<file path="config.mk">
export PLATFORM = asap7
export DESIGN_NAME = morse_decoder
export DESIGN_NICKNAME = d
export VERILOG_FILES = /design/src/rtl/morse_decoder_pkg.sv /design/src/rtl/morse_decoder_debouncer.sv /design/src/rtl/morse_decoder.sv
export SDC_FILE = /design/constraint.sdc
export NUM_CORES = 1
export LEC_CHECK = 0
export BUFFER_PORTS_ARGS = -buffer_cell BUFx4_ASAP7_75t_R
export CORE_ASPECT_RATIO = 0.9
export CORE_MARGIN = 1
export CORE_UTILIZATION = 25
export CORNER = WC
export DETAILED_ROUTE_END_ITERATION = 10
export GPL_ROUTABILITY_DRIVEN = 1
export SYNTH_ARGS = -nofsm -noshare
export SYNTH_HDL_FRONTEND = slang
export SYNTH_HIERARCHICAL = 1
export SYNTH_MINIMUM_KEEP_SIZE = 0
export SYNTH_SLANG_ARGS = --single-unit
export TNS_END_PERCENT = 1
</file>
<file path="constraint.sdc">
# times in ps, capacitances in fF
create_clock -name clk_i -period 1120 [get_ports clk_i]
set_clock_uncertainty 10 [all_clocks]
set_input_delay 168 -clock clk_i [delete_from_list [all_inputs] [get_ports clk_i]]
set_output_delay 168 -clock clk_i [all_outputs]
set_load 1 [all_outputs]
</file>
<file path="src/rtl/morse_decoder_pkg.sv">
// Shared morse timing thresholds, FSM state type and the letter lookup table.
// Pattern encoding: first keyed symbol in the MSB of the valid bits, 1 = dash.
package morse_decoder_pkg;

    localparam int UNIT_W = 3;
    localparam int PAT_W  = 5;

    localparam logic [UNIT_W-1:0] DASH_UNITS       = 3'd2;
    localparam logic [UNIT_W-1:0] LETTER_GAP_UNITS = 3'd2;
    localparam logic [UNIT_W-1:0] WORD_GAP_UNITS   = 3'd5;
    localparam logic [7:0]        ASCII_SPACE      = 8'h20;

    typedef enum logic [1:0] {
        IDLE,
        MARK,
        GAP,
        LETTER_DONE
    } state_t;

    typedef struct packed {
        logic       hit;
        logic [7:0] ascii;
    } lookup_t;

    function automatic lookup_t morse_lookup(input logic [2:0] len, input logic [PAT_W-1:0] pattern);
        lookup_t r;
        r.hit   = 1'b1;
        r.ascii = 8'h00;
        case ({len, pattern})
            {3'd2, 5'b00001}: r.ascii = "A";
            {3'd4, 5'b01000}: r.ascii = "B";
            {3'd4, 5'b01010}: r.ascii = "C";
            {3'd3, 5'b00100}: r.ascii = "D";
            {3'd1, 5'b00000}: r.ascii = "E";
            {3'd4, 5'b00010}: r.ascii = "F";
            {3'd3, 5'b00110}: r.ascii = "G";
            {3'd4, 5'b00000}: r.ascii = "H";
            {3'd2, 5'b00000}: r.ascii = "I";
            {3'd4, 5'b00111}: r.ascii = "J";
            {3'd3, 5'b00101}: r.ascii = "K";
            {3'd4, 5'b00100}: r.ascii = "L";
            {3'd2, 5'b00011}: r.ascii = "M";
            {3'd2, 5'b00010}: r.ascii = "N";
            {3'd3, 5'b00111}: r.ascii = "O";
            {3'd4, 5'b00110}: r.ascii = "P";
            {3'd4, 5'b01101}: r.ascii = "Q";
            {3'd3, 5'b00010}: r.ascii = "R";
            {3'd3, 5'b00000}: r.ascii = "S";
            {3'd1, 5'b00001}: r.ascii = "T";
            {3'd3, 5'b00001}: r.ascii = "U";
            {3'd4, 5'b00001}: r.ascii = "V";
            {3'd3, 5'b00011}: r.ascii = "W";
            {3'd4, 5'b01001}: r.ascii = "X";
            {3'd4, 5'b01011}: r.ascii = "Y";
            {3'd4, 5'b01100}: r.ascii = "Z";
            {3'd5, 5'b11111}: r.ascii = "0";
            {3'd5, 5'b01111}: r.ascii = "1";
            {3'd5, 5'b00111}: r.ascii = "2";
            {3'd5, 5'b00011}: r.ascii = "3";
            {3'd5, 5'b00001}: r.ascii = "4";
            {3'd5, 5'b00000}: r.ascii = "5";
            {3'd5, 5'b10000}: r.ascii = "6";
            {3'd5, 5'b11000}: r.ascii = "7";
            {3'd5, 5'b11100}: r.ascii = "8";
            {3'd5, 5'b11110}: r.ascii = "9";
            default:          r.hit   = 1'b0;
        endcase
        return r;
    endfunction

endpackage

</file>
<file path="src/rtl/morse_decoder_debouncer.sv">
// Two-flop synchroniser plus level debouncer; key changes DEBOUNCE_CYCLES+3 edges after input.
// Latency: fixed; no backpressure (free-running level filter).
module morse_decoder_debouncer #(
    parameter int DEBOUNCE_CYCLES = 1_000_000
) (
    input  logic clk_i,
    input  logic reset_i,
    input  logic d_i,
    output logic q_o
);

    localparam int CNT_W = $clog2(DEBOUNCE_CYCLES + 1);

    logic             sync_q1;
    logic             sync_q2;
    logic [CNT_W-1:0] stable_cnt;

    // A new level must be seen on more than DEBOUNCE_CYCLES consecutive edges,
    // so a pulse of exactly DEBOUNCE_CYCLES is still rejected.
    always_ff @(posedge clk_i or negedge reset_i) begin
        if (!reset_i) begin
            sync_q1    <= 1'b0;
            sync_q2    <= 1'b0;
            q_o        <= 1'b0;
            stable_cnt <= '0;
        end else begin
            sync_q1 <= d_i;
            sync_q2 <= sync_q1;
            if (sync_q2 == q_o) begin
                stable_cnt <= '0;
            end else if (stable_cnt == CNT_W'(DEBOUNCE_CYCLES)) begin
                q_o        <= sync_q2;
                stable_cnt <= '0;
            end else begin
                stable_cnt <= stable_cnt + CNT_W'(1);
            end
        end
    end

endmodule

</file>
<file path="src/rtl/morse_decoder.sv">
// Morse receiver: times debounced marks/gaps in units, decodes letters, strobes ASCII (A-Z, 0-9, space).
// Latency: letter strobe one cycle after the letter-gap threshold; no backpressure, strobes are fire-and-forget.
module morse_decoder
    import morse_decoder_pkg::*;
#(
    parameter int MORSE_CYCLES    = 20_000_000,
    parameter int DEBOUNCE_CYCLES = 1_000_000,
    parameter int MAX_SYMBOLS     = 5
) (
    input  logic       clk_i,
    input  logic       reset_i,
    input  logic       morse_i,
    output logic [7:0] ascii_o,
    output logic       valid_o,
    output logic       error_o,
    output logic       busy_o
);

    localparam int               CYC_W   = (MORSE_CYCLES > 1) ? $clog2(MORSE_CYCLES) : 1;
    localparam logic [2:0]       MAX_LEN = 3'(MAX_SYMBOLS);

    logic              key;
    logic              key_q;
    logic              key_rise;
    logic              key_fall;
    logic [CYC_W-1:0]  cyc_cnt;
    logic [UNIT_W-1:0] units;
    state_t            state;
    state_t            state_nxt;
    logic              do_shift;
    logic              do_letter;
    logic              do_space;
    logic              is_dash;
    logic [PAT_W-1:0]  pattern;
    logic [2:0]        len;
    logic              overflow;
    logic              last_valid;
    lookup_t           lk;

    morse_decoder_debouncer #(
        .DEBOUNCE_CYCLES(DEBOUNCE_CYCLES)
    ) u_debouncer (
        .clk_i  (clk_i),
        .reset_i(reset_i),
        .d_i    (morse_i),
        .q_o    (key)
    );

    always_ff @(posedge clk_i or negedge reset_i) begin
        if (!reset_i) begin
            key_q <= 1'b0;
        end else begin
            key_q <= key;
        end
    end

    assign key_rise = key & ~key_q;
    assign key_fall = ~key & key_q;

    // Unit timer restarts on every key edge so units always measure the current mark or gap.
    always_ff @(posedge clk_i or negedge reset_i) begin
        if (!reset_i) begin
            cyc_cnt <= '0;
            units   <= '0;
        end else if (key_rise || key_fall) begin
            cyc_cnt <= '0;
            units   <= '0;
        end else if (cyc_cnt == CYC_W'(MORSE_CYCLES - 1)) begin
            cyc_cnt <= '0;
            if (units != '1) begin
                units <= units + 3'd1;
            end
        end else begin
            cyc_cnt <= cyc_cnt + CYC_W'(1);
        end
    end

    always_ff @(posedge clk_i or negedge reset_i) begin
        if (!reset_i) begin
            state <= IDLE;
        end else begin
            state <= state_nxt;
        end
    end

    // Gap thresholds take priority over a simultaneous key rise; the rise still lands in MARK.
    always_comb begin
        state_nxt = state;
        do_shift  = 1'b0;
        do_letter = 1'b0;
        do_space  = 1'b0;
        case (state)
            IDLE: begin
                if (key_rise) state_nxt = MARK;
            end
            MARK: begin
                if (key_fall) begin
                    do_shift  = 1'b1;
                    state_nxt = GAP;
                end
            end
            GAP: begin
                if (units >= LETTER_GAP_UNITS) begin
                    do_letter = 1'b1;
                    state_nxt = key_rise ? MARK : LETTER_DONE;
                end else if (key_rise) begin
                    state_nxt = MARK;
                end
            end
            LETTER_DONE: begin
                if (units >= WORD_GAP_UNITS) begin
                    do_space  = last_valid;
                    state_nxt = key_rise ? MARK : IDLE;
                end else if (key_rise) begin
                    state_nxt = MARK;
                end
            end
            default: state_nxt = IDLE;
        endcase
    end

    assign is_dash = (units >= DASH_UNITS);
    assign lk      = morse_lookup(len, pattern);

    always_ff @(posedge clk_i or negedge reset_i) begin
        if (!reset_i) begin
            pattern    <= '0;
            len        <= '0;
            overflow   <= 1'b0;
            last_valid <= 1'b0;
            ascii_o    <= 8'h00;
            valid_o    <= 1'b0;
            error_o    <= 1'b0;
        end else begin
            valid_o <= 1'b0;
            error_o <= 1'b0;
            if (do_shift) begin
                if (len == MAX_LEN) begin
                    overflow <= 1'b1;
                end else begin
                    pattern <= {pattern[PAT_W-2:0], is_dash};
                    len     <= len + 3'd1;
                end
            end
            if (do_letter) begin
                if (overflow || !lk.hit) begin
                    error_o    <= 1'b1;
                    last_valid <= 1'b0;
                end else begin
                    ascii_o    <= lk.ascii;
                    valid_o    <= 1'b1;
                    last_valid <= 1'b1;
                end
                pattern  <= '0;
                len      <= '0;
                overflow <= 1'b0;
            end
            // Clearing last_valid guarantees a single space per idle gap.
            if (do_space) begin
                ascii_o    <= ASCII_SPACE;
                valid_o    <= 1'b1;
                last_valid <= 1'b0;
            end
        end
    end

    assign busy_o = (state == MARK) || (state == GAP);

endmodule

</file>
==> flow_metrics.py, run 1 <==
metrics = {
    "worst_setup_path": {
        "worstPathArrival_ps": 726,
        "largest_fanout_of_any_net_on_the_critical_path": 13,
        "critPathSlowestCell": "DFFASRHQNx1_ASAP7_75t_R",
        "critical-path-max-stage-delay_ps": 159,
        "sort_of_element_at_the_start_of_the_critical_path": "register",
        "worstPathCellList": "INVx1 -> AND2x2 -> OA211x2 -> AO211x2 -> OR4x1 -> NAND2x1 -> OA21x2",
        "worstSetupPathType": "reg2reg",
        "critical_path_endpoint_category": "register",
        "crit_family": "simple AND/OR/NAND/NOR gates",
        "cp_num_buf_inv": 1,
        "worstSetupPathDepth": 7,
        "worst_r2r_path_depth": 7,
        "cp.required_ps": 1176,
    },
    "logic_synthesis": {
        "synth.lib_cells_used.distinct": 35,
        "ys_seq_area_frac": 0.440,
        "synth.ff_latch_count": 73,
        "synth_commonest_cells": "DFFASRHQNx1_ASAP7_75t_R, AND3x1_ASAP7_75t_R, INVx1_ASAP7_75t_R, NAND2x1_ASAP7_75t_R, OR3x1_ASAP7_75t_R",
        "yosys_most_used_dff": "DFFASRHQNx1_ASAP7_75t_R",
        "synthMostInstantiatedCell": "DFFASRHQNx1_ASAP7_75t_R",
        "synth_top_area_cell": "DFFASRHQNx1_ASAP7_75t_R",
        "ys_top_cells_by_area": "DFFASRHQNx1_ASAP7_75t_R, AND3x1_ASAP7_75t_R, NAND2x1_ASAP7_75t_R, OAI21x1_ASAP7_75t_R, OR3x1_ASAP7_75t_R",
        "synthesis.yosys.warnings": 33,
        "synth_top_area_share": 0.440,
        "synthArstFlopShare": 1.00,
        "netlist_area_before_placement_um2": 62.9,
        "syn_area_per_cell_um2": 0.141,
        "synthesis.instances": 445,
    },
    "cts": {
        "cts.clk_slew.worst_paths_ps": 37,
        "cts_root_buf": "BUFx4_ASAP7_75t_R",
        "cts.sink_count": 73,
        "cts_made_buffers": 9,
        "cts-root-to-sink-buffers": 2,
        "post_cts_resized": 0,
        "cts_hold_buf": 0,
        "cts_tree": "built",
        "cts_htree_levels": 3,
        "postCtsSetupRepairBufs": 0,
        "insertion_delay_ps": 93,
    },
    "cells_and_area": {
        "n_antenna_cell": 0,
        "area.growth.synth_to_final_pct": 11.4,
        "final_cell_area_um2": 70.1,
        "final_layout_size_suffix_gt1_frac": 0.229,
        "utilization": 0.283,
        "finish.net_count": 521,
        "num-fill-cells": 1136,
        "final-instance-count-excl-fill": 633,
    },
    "global_route": {
        "first_global_vias": 3719,
        "global_route_wire_length_before_repair_mm": 1.77,
        "grt_overflow": 0,
        "grt_max_degree": 39,
        "grt.total_usage": 0.0429,
    },
    "job": {
        "drv_cap": 0,
    },
    "timing": {
        "finalCritPeriodShare": 0.599,
        "period_minus_slack_ps": 670,
        "report.final.hold_viol_count": 0,
        "rsz0062_at_grt": "no",
        "fmax_ghz": 1.49,
        "post-route-worst-setup-slack_ps": 450,
        "finalSetupViolations": 0,
        "setup-tns-final_ps": 0,
        "hold_ws_ps": 50.0,
        "tightestPinTransition_ps": 249,
        "finalMaxSlewViolations": 0,
        "timing.max_slew.rel_slack": 0.221,
    },
    "place": {
        "dp.cells": 617,
        "place.detailed.hpwl_um": 767,
        "dp_slack_ps": 453,
        "io_buffers": 12,
        "postPlaceCellArea_um2": 68.6,
        "gpl.final_weighted_congestion": 0.570,
    },
    "floorplanning": {
        "row_count": 55,
        "design.die.area_um2": 319,
        "design.portCount": 14,
        "die-width_um": 18.7,
        "floorplan.initialDensity": 0.254,
        "die_extent_in_y_um": 17.0,
        "core_region_area_um2": 248,
    },
    "hold_path": {
        "hold_path_class": "reg2reg",
        "holdPathStages": 1,
    },
    "route": {
        "dr.first_iter.drc_count": 137,
        "detail_route.wirelength_mm": 1.09,
        "dr_total_vias": 4243,
        "remaining_drc_errors": 0,
        "detail_route.vias_per_cell": 6.70,
        "dr.pass1.iters": 4,
        "drt.antenna.violating_nets": 0,
        "routed_wire_length_per_instance_um": 1.72,
    },
    "pwr": {
        "vdd_ir_drop_max_mv": 0.745,
        "power_leakage_nw": 775,
        "powerDensity_nw_per_um2": 1070,
        "finalPower_uw": 74.6,
    },
    "run_status": {
        "outcome": "completed",
    },
}
flip-flops by register name, summed over array words and instances, names as in the netlist:
register / count
ascii_o: 7
cyc_cnt: 25
error_o: 1
key_q: 1
last_valid: 1
len: 3
overflow: 1
pattern: 5
state: 2
u_debouncer/q_o: 1
u_debouncer/stable_cnt: 20
u_debouncer/sync_q1: 1
u_debouncer/sync_q2: 1
units: 3
valid_o: 1
layout by cell type (no fill, tap or decap), types with 2 or more instances in the layout:
cell and n:
OR2x2_ASAP7_75t_R 21, AND3x1_ASAP7_75t_R 49, INVx1_ASAP7_75t_R 33, OA21x2_ASAP7_75t_R 14
OAI21x1_ASAP7_75t_R 22, XOR2x2_ASAP7_75t_R 12, BUFx4_ASAP7_75t_R 21, NAND2x1_ASAP7_75t_R 33
OR4x1_ASAP7_75t_R 13, NOR2x1_ASAP7_75t_R 9, OA211x2_ASAP7_75t_R 9, AO21x1_ASAP7_75t_R 25
NOR3x1_ASAP7_75t_R 2, AOI21x1_ASAP7_75t_R 6, BUFx2_ASAP7_75t_R 5, AO32x1_ASAP7_75t_R 7
AND4x1_ASAP7_75t_R 15, DFFASRHQNx1_ASAP7_75t_R 73, AOI211x1_ASAP7_75t_R 2, TIEHIx1_ASAP7_75t_R 73
OR5x1_ASAP7_75t_R 5, OR2x4_ASAP7_75t_R 2, AND2x2_ASAP7_75t_R 23, OR3x1_ASAP7_75t_R 27
XNOR2x2_ASAP7_75t_R 2, INVx3_ASAP7_75t_R 4, AO22x1_ASAP7_75t_R 3, OR4x2_ASAP7_75t_R 3
NAND3x1_ASAP7_75t_R 3
per-layer routing:
| metal | up-vias | GRT usage | routed length (um) |
|---|---|---|---|
| M1 | 1638 | - | - |
| M2 | 2429 | 0.104 | 468 |
| M3 | 162 | 0.0787 | 520 |
| M4 | 14 | 0.0159 | 80 |
| M5 | 0 | 0.0129 | 17 |
| M6 | 0 | 0 | 0 |
| M7 | - | 0 | 0 |
power breakdown:
| part | leakage, nW | total [mW] | switching, mW | internal [mW] |
|---|---|---|---|---|
| Clock | 22.4 | 0.0355 | 0.0213 | 0.0142 |
| Combinational | 616 | 0.00432 | 0.00297 | 0.000732 |
| Sequential | 137 | 0.0348 | 0.000408 | 0.0343 |
cell families after synthesis:
group	count (synthesis)	share of synthesized area
simple gates	206	0.304
flops	73	0.440
xor+xnor	14	0.0357
buf+inv	57	0.0550
compound gates	92	0.163
other cells	3	0.00209
worst reg2reg max path: stages (launching register included):
cell and delay [ps]:
DFFASRHQNx1_ASAP7_75t_R 159, INVx1_ASAP7_75t_R 75, AND2x2_ASAP7_75t_R 70, OA211x2_ASAP7_75t_R 67, AO211x2_ASAP7_75t_R 40, OR4x1_ASAP7_75t_R 88
NAND2x1_ASAP7_75t_R 79, OA21x2_ASAP7_75t_R 56
final timing paths:
kind | from | endpoint | slack, ps
max | pattern[2] | ascii_o[0] | 450
min | u_debouncer/sync_q1 | u_debouncer/sync_q2 | 50
max reg2reg | pattern[2] | ascii_o[0] | 450
min reg2reg | u_debouncer/sync_q1 | u_debouncer/sync_q2 | 50
max in group asynchronous | reset_i | cyc_cnt[22] | 826
min in group asynchronous | reset_i | u_debouncer/stable_cnt[17] | 80
layout make-up:
type                    count  area [um^2]  share of cell area
clock buffers              11         1.06              0.0152
clock inverters             5        0.379             0.00541
inverters                  33         1.44              0.0206
multi-input cells         312         31.6               0.451
flip-flops and latches     73         27.7               0.395
well taps                 110         3.21              0.0458
tie cells                  74         3.24              0.0462
repair buffers             15         1.44              0.0206
Note: power is estimated with default switching activity, not from simulation.
==> inputs of run 2 (changes only) <==
==> constraint.sdc (replaced) <==
# times in ps, capacitances in fF
create_clock -name clk_i -period 640 [get_ports clk_i]
set_clock_uncertainty 10 [all_clocks]
set_input_delay 96 -clock clk_i [delete_from_list [all_inputs] [get_ports clk_i]]
set_output_delay 96 -clock clk_i [all_outputs]
set_load 1 [all_outputs]
==> flow_metrics.py, run 2 (synthesis results as in run 1) <==
metrics = {
    "worst_setup_path": {
        "worstPathArrival_ps": 647,
        "most_repeated_library_cell_on_the_critical_path": "OR4x1_ASAP7_75t_R",
        "worstSetupPathType": "reg2reg",
        "cp.required_ps": 698,
        "largest_fanout_of_any_net_on_the_critical_path": 4,
        "critPathSlowestCell": "DFFASRHQNx1_ASAP7_75t_R",
        "worstPathCellList": "OR5x1 -> OR4x1 -> OR4x1 -> OR4x1 -> OR2x2 -> XOR2x2 -> AND3x1",
        "critical_path_endpoint_category": "register",
        "worstSetupPathDepth": 7,
        "sort_of_element_at_the_start_of_the_critical_path": "register",
        "critical-path-max-stage-delay_ps": 116,
        "crit_family": "simple AND/OR/NAND/NOR gates",
        "cp_num_buf_inv": 0,
        "worst_r2r_path_depth": 7,
    },
    "cts": {
        "postCtsSetupRepairBufs": 0,
        "cts_made_buffers": 9,
        "cts_root_buf": "BUFx4_ASAP7_75t_R",
        "cts_htree_levels": 3,
        "post_cts_resized": 0,
        "cts-root-to-sink-buffers": 2,
        "cts.sink_count": 73,
        "cts_tree": "built",
        "insertion_delay_ps": 95,
        "cts.clk_slew.worst_paths_ps": 39,
        "cts_hold_buf": 1,
    },
    "place": {
        "place.detailed.hpwl_um": 779,
        "gpl.final_weighted_congestion": 0.553,
        "io_buffers": 12,
        "dp_slack_ps": 49.6,
    },
    "timing": {
        "finalSetupViolations": 0,
        "finalCritPeriodShare": 0.920,
        "tightestPinTransition_ps": 211,
        "period_minus_slack_ps": 589,
        "rsz0062_at_grt": "no",
        "finalMaxSlewViolations": 0,
        "fmax_ghz": 1.70,
        "setup-tns-final_ps": 0,
        "report.final.hold_viol_count": 0,
        "post-route-worst-setup-slack_ps": 51.5,
        "timing.max_slew.rel_slack": 0.340,
    },
    "global_route": {
        "grt_max_degree": 59,
        "grt_overflow": 0,
        "global_route_wire_length_before_repair_mm": 1.80,
        "first_global_vias": 3707,
        "grt.total_usage": 0.0435,
    },
    "route": {
        "drt.antenna.violating_nets": 0,
        "dr_total_vias": 4298,
        "dr.first_iter.drc_count": 183,
        "routed_wire_length_per_instance_um": 1.69,
        "detail_route.wirelength_mm": 1.09,
        "dr.pass1.iters": 3,
        "detail_route.vias_per_cell": 6.65,
        "remaining_drc_errors": 0,
    },
    "cells_and_area": {
        "reg.largest.list": "cyc_cnt x25, u_debouncer/stable_cnt x20, ascii_o x7",
        "finish.net_count": 534,
        "largest_reg_flops": 25,
        "n_antenna_cell": 0,
        "most-common-layout-cells": "DFFASRHQNx1_ASAP7_75t_R, TIEHIx1_ASAP7_75t_R, AND3x1_ASAP7_75t_R",
        "largest_register": "cyc_cnt",
        "area.growth.synth_to_final_pct": 13.5,
        "final_layout_size_suffix_gt1_frac": 0.248,
        "utilization": 0.288,
    },
    "pwr": {
        "power_leakage_nw": 808,
        "vdd_ir_drop_max_mv": 1.46,
        "finalPower_uw": 140,
        "powerDensity_nw_per_um2": 1960,
    },
    "job": {
        "drv_cap": 0,
    },
    "floorplanning": {
        "design.portCount": 14,
        "row_count": 55,
        "die-width_um": 18.7,
        "floorplan.initialDensity": 0.254,
        "design.die.area_um2": 319,
        "core_region_area_um2": 248,
        "die_extent_in_y_um": 17.0,
    },
    "hold_path": {
        "hold_path_class": "in2async",
    },
    "run_status": {
        "outcome": "completed",
    },
}
[run 2: cell types whose count changed in the layout (fill, tap and decap cells not counted)]
cell	delta
INVx3_ASAP7_75t_R	-2
BUFx2_ASAP7_75t_R	+10
BUFx5_ASAP7_75t_R	+1
INVx6_ASAP7_75t_R	+1
INVx4_ASAP7_75t_R	+1
BUFx10_ASAP7_75t_R	+2
[run 2: area by class of cell]
class | instances | area, um^2
inverters | 33 | 1.44
fillers | 1101 | 176
flip-flops and latches | 73 | 27.7
well taps | 110 | 3.21
repair buffers | 28 | 2.43
clock inverters | 5 | 0.437
multi-input cells | 312 | 31.6
tie cells | 74 | 3.24
clock buffers | 11 | 1.33
[run 2: stage by stage]
stage | hold slack (ps) | std cells | area [um^2]
after detailed placement | 58.6 | 629 | 69.5
after floorplan | 57.2 | 516 | 66.0
after global placement | 58.7 | 629 | 69.5
final | 23.2 | 646 | 71.4
after global routing | 18.7 | 646 | 71.4
after CTS | 24.4 | 646 | 71.4
[run 2: path summary, 6_finish.rpt]
check | startpoint | endpoint | slack, ps
max in group asynchronous | reset_i | last_valid | 443
max reg2reg | cyc_cnt[1] | cyc_cnt[23] | 51
min reg2reg | u_debouncer/sync_q1 | u_debouncer/sync_q2 | 52
min in group clk_i | morse_i | u_debouncer/sync_q1 | 28
max | cyc_cnt[1] | cyc_cnt[23] | 51
min | reset_i | u_debouncer/stable_cnt[6] | 23
[run 2: metal layers]
| layer | global-route usage | wire (um) | up-vias |
|---|---|---|---|
| M4 | 0.0159 | 78 | 22 |
| M3 | 0.0788 | 520 | 166 |
| M7 | 0 | 0 | - |
| M2 | 0.107 | 475 | 2446 |
| M1 | - | - | 1664 |
| M5 | 0.0129 | 18 | 0 |
| M6 | 0 | 0 | 0 |
[run 2: where the power goes]
part / total [mW] / internal (mW) / switching, mW
Combinational: 0.00720 / 0.00135 / 0.00521
Sequential: 0.0608 / 0.0600 / 0.000695
Clock: 0.0722 / 0.0332 / 0.0390
Total: 0.140 / 0.0945 / 0.0449
==> inputs of run 3 (changes only) <==
--- a/config.mk
+++ b/config.mk
@@ -12,6 +12,7 @@
 export CORNER = WC
 export DETAILED_ROUTE_END_ITERATION = 10
 export GPL_ROUTABILITY_DRIVEN = 1
+export RECOVER_POWER = 50
 export SYNTH_ARGS = -nofsm -noshare
 export SYNTH_HDL_FRONTEND = slang
 export SYNTH_HIERARCHICAL = 1
--- a/constraint.sdc
+++ b/constraint.sdc
@@ -3,4 +3,4 @@
 set_clock_uncertainty 10 [all_clocks]
 set_input_delay 96 -clock clk_i [delete_from_list [all_inputs] [get_ports clk_i]]
 set_output_delay 96 -clock clk_i [all_outputs]
-set_load 1 [all_outputs]
+set_load 5 [all_outputs]
==> flow_metrics.py, run 3 (synthesis results as in run 1) <==
metrics = {
    "route": {
        "drt.antenna.violating_nets": 0,
        "dr.pass1.iters": 3,
        "remaining_drc_errors": 0,
        "routed_wire_length_per_instance_um": 1.69,
        "detail_route.vias_per_cell": 6.65,
        "dr_total_vias": 4298,
        "dr.first_iter.drc_count": 183,
        "detail_route.wirelength_mm": 1.09,
    },
    "cts": {
        "cts_made_buffers": 9,
        "cts_tree": "built",
        "cts.sink_count": 73,
        "cts.clk_slew.worst_paths_ps": 35,
        "postCtsSetupRepairBufs": 0,
        "cts_htree_levels": 3,
        "cts-root-to-sink-buffers": 2,
        "cts_root_buf": "BUFx4_ASAP7_75t_R",
        "insertion_delay_ps": 95,
    },
    "timing": {
        "fmax_ghz": 1.70,
        "setup-tns-final_ps": 0,
        "finalSetupViolations": 0,
        "post-route-worst-setup-slack_ps": 51.5,
        "tightestPinTransition_ps": 388,
        "report.final.hold_viol_count": 0,
        "rsz0062_at_grt": "no",
        "timing.max_slew.rel_slack": -0.214,
        "finalCritPeriodShare": 0.920,
        "finalMaxSlewViolations": 59,
        "period_minus_slack_ps": 589,
    },
    "cells_and_area": {
        "final_layout_size_suffix_gt1_frac": 0.248,
        "num-fill-cells": 1102,
        "area.growth.synth_to_final_pct": 13.5,
        "final-instance-count-excl-fill": 646,
        "multi_input_gate_area_in_the_final_layout_um2": 31.6,
        "largest_register": "cyc_cnt",
        "sequential_cell_area_um2": 27.7,
        "reg.largest.list": "cyc_cnt x25, u_debouncer/stable_cnt x20, ascii_o x7",
        "most-common-layout-cells": "DFFASRHQNx1_ASAP7_75t_R, TIEHIx1_ASAP7_75t_R, AND3x1_ASAP7_75t_R",
        "largest_reg_flops": 25,
        "finish.net_count": 534,
        "n_antenna_cell": 0,
    },
    "place": {
        "gpl.final_weighted_congestion": 0.553,
        "dp.cells": 629,
        "io_buffers": 12,
        "place.detailed.hpwl_um": 779,
        "dp_slack_ps": 49.6,
    },
    "floorplanning": {
        "core_region_area_um2": 248,
        "die_extent_in_y_um": 17.0,
        "die-width_um": 18.7,
        "design.die.area_um2": 319,
        "floorplan.initialDensity": 0.254,
        "design.portCount": 14,
        "row_count": 55,
    },
    "worst_setup_path": {
        "critical_path_endpoint_category": "register",
        "worstSetupPathType": "reg2reg",
        "worstPathArrival_ps": 647,
        "largest_fanout_of_any_net_on_the_critical_path": 4,
        "sort_of_element_at_the_start_of_the_critical_path": "register",
        "cp.required_ps": 698,
    },
    "job": {
        "drv_cap": 0,
    },
    "pwr": {
        "vdd_ir_drop_max_mv": 1.46,
        "powerDensity_nw_per_um2": 1970,
        "power_leakage_nw": 808,
        "finalPower_uw": 140,
    },
    "global_route": {
        "grt_overflow": 0,
        "global_route_wire_length_before_repair_mm": 1.80,
        "first_global_vias": 3707,
        "grt_max_degree": 59,
        "grt.total_usage": 0.0435,
    },
    "run_status": {
        "outcome": "finished with violations",
        "violations": "max-slew violations",
    },
    "hold_path": {
        "hold_path_class": "in2reg",
    },
}
==> run 3: changes by cell type in the layout (fill, tap and decap cells not counted) <==
cell / delta
BUFx4_ASAP7_75t_R: -1
BUFx2_ASAP7_75t_R: +1
==> run 3: what timing repair did <==
item | in CTS | in global routing
hold buffers | 1 | 0
endpoints found under the hold margin | 1 | 0
gates resized for setup | 0 | 0
endpoints found under the setup margin | 0 | 0
==> run 3: stage by stage <==
stage                     cell area [um^2]   util  hold WS (ps)
after global placement                69.5  0.281          58.7
after detailed placement              69.5  0.281          58.6
after floorplan                       66.0      -          57.2
after global routing                  71.4  0.288          18.7
after CTS                             71.4  0.288          24.4
final                                 71.4  0.288          27.7
==> run 3: cell type report <==
cell class	instances	share of cell area
Clock inverter	5	0.00613
Tap cell	110	0.0450
Multi-Input combinational cell	312	0.443
Tie cell	74	0.0454
Timing Repair Buffer	28	0.0337
Clock buffer	11	0.0186
Sequential cell	73	0.388
Inverter	33	0.0202
==> run 3: power by group <==
| group | internal [mW] | switching, mW | total (mW) |
|---|---|---|---|
| Clock | 0.0332 | 0.0390 | 0.0722 |
| Sequential | 0.0600 | 0.000695 | 0.0608 |
| Combinational | 0.00130 | 0.00533 | 0.00727 |
| Total | 0.0945 | 0.0450 | 0.140 |
==> run 3: critical path: stages, from the launching register on <==
cell and delay (ps):
DFFASRHQNx1_ASAP7_75t_R 116, OR5x1_ASAP7_75t_R 85, OR4x1_ASAP7_75t_R 63, OR4x1_ASAP7_75t_R 77, OR4x1_ASAP7_75t_R 75, OR2x2_ASAP7_75t_R 50
XOR2x2_ASAP7_75t_R 52, AND3x1_ASAP7_75t_R 35
==> run 3: routing by layer <==
metal  track usage  up-vias  routed length [um]
M3          0.0788      166                 520
M7               0        -                   0
M2           0.107     2446                 475
M1               -     1664                   -
M4          0.0159       22                  78
M6               0        0                   0
M5          0.0129        0                  18
==> run 3: path summary, 6_finish.rpt <==
path / start / to / slack (ps) / cells past startpoint
min in group asynchronous: reset_i / u_debouncer/stable_cnt[6] / 70 / 1
max: cyc_cnt[1] / cyc_cnt[23] / 51 / 7
min reg2reg: u_debouncer/sync_q1 / u_debouncer/sync_q2 / 52 / 1
min: morse_i / u_debouncer/sync_q1 / 28 / 2
max reg2reg: cyc_cnt[1] / cyc_cnt[23] / 51 / 7
max in group asynchronous: reset_i / last_valid / 352 / 2
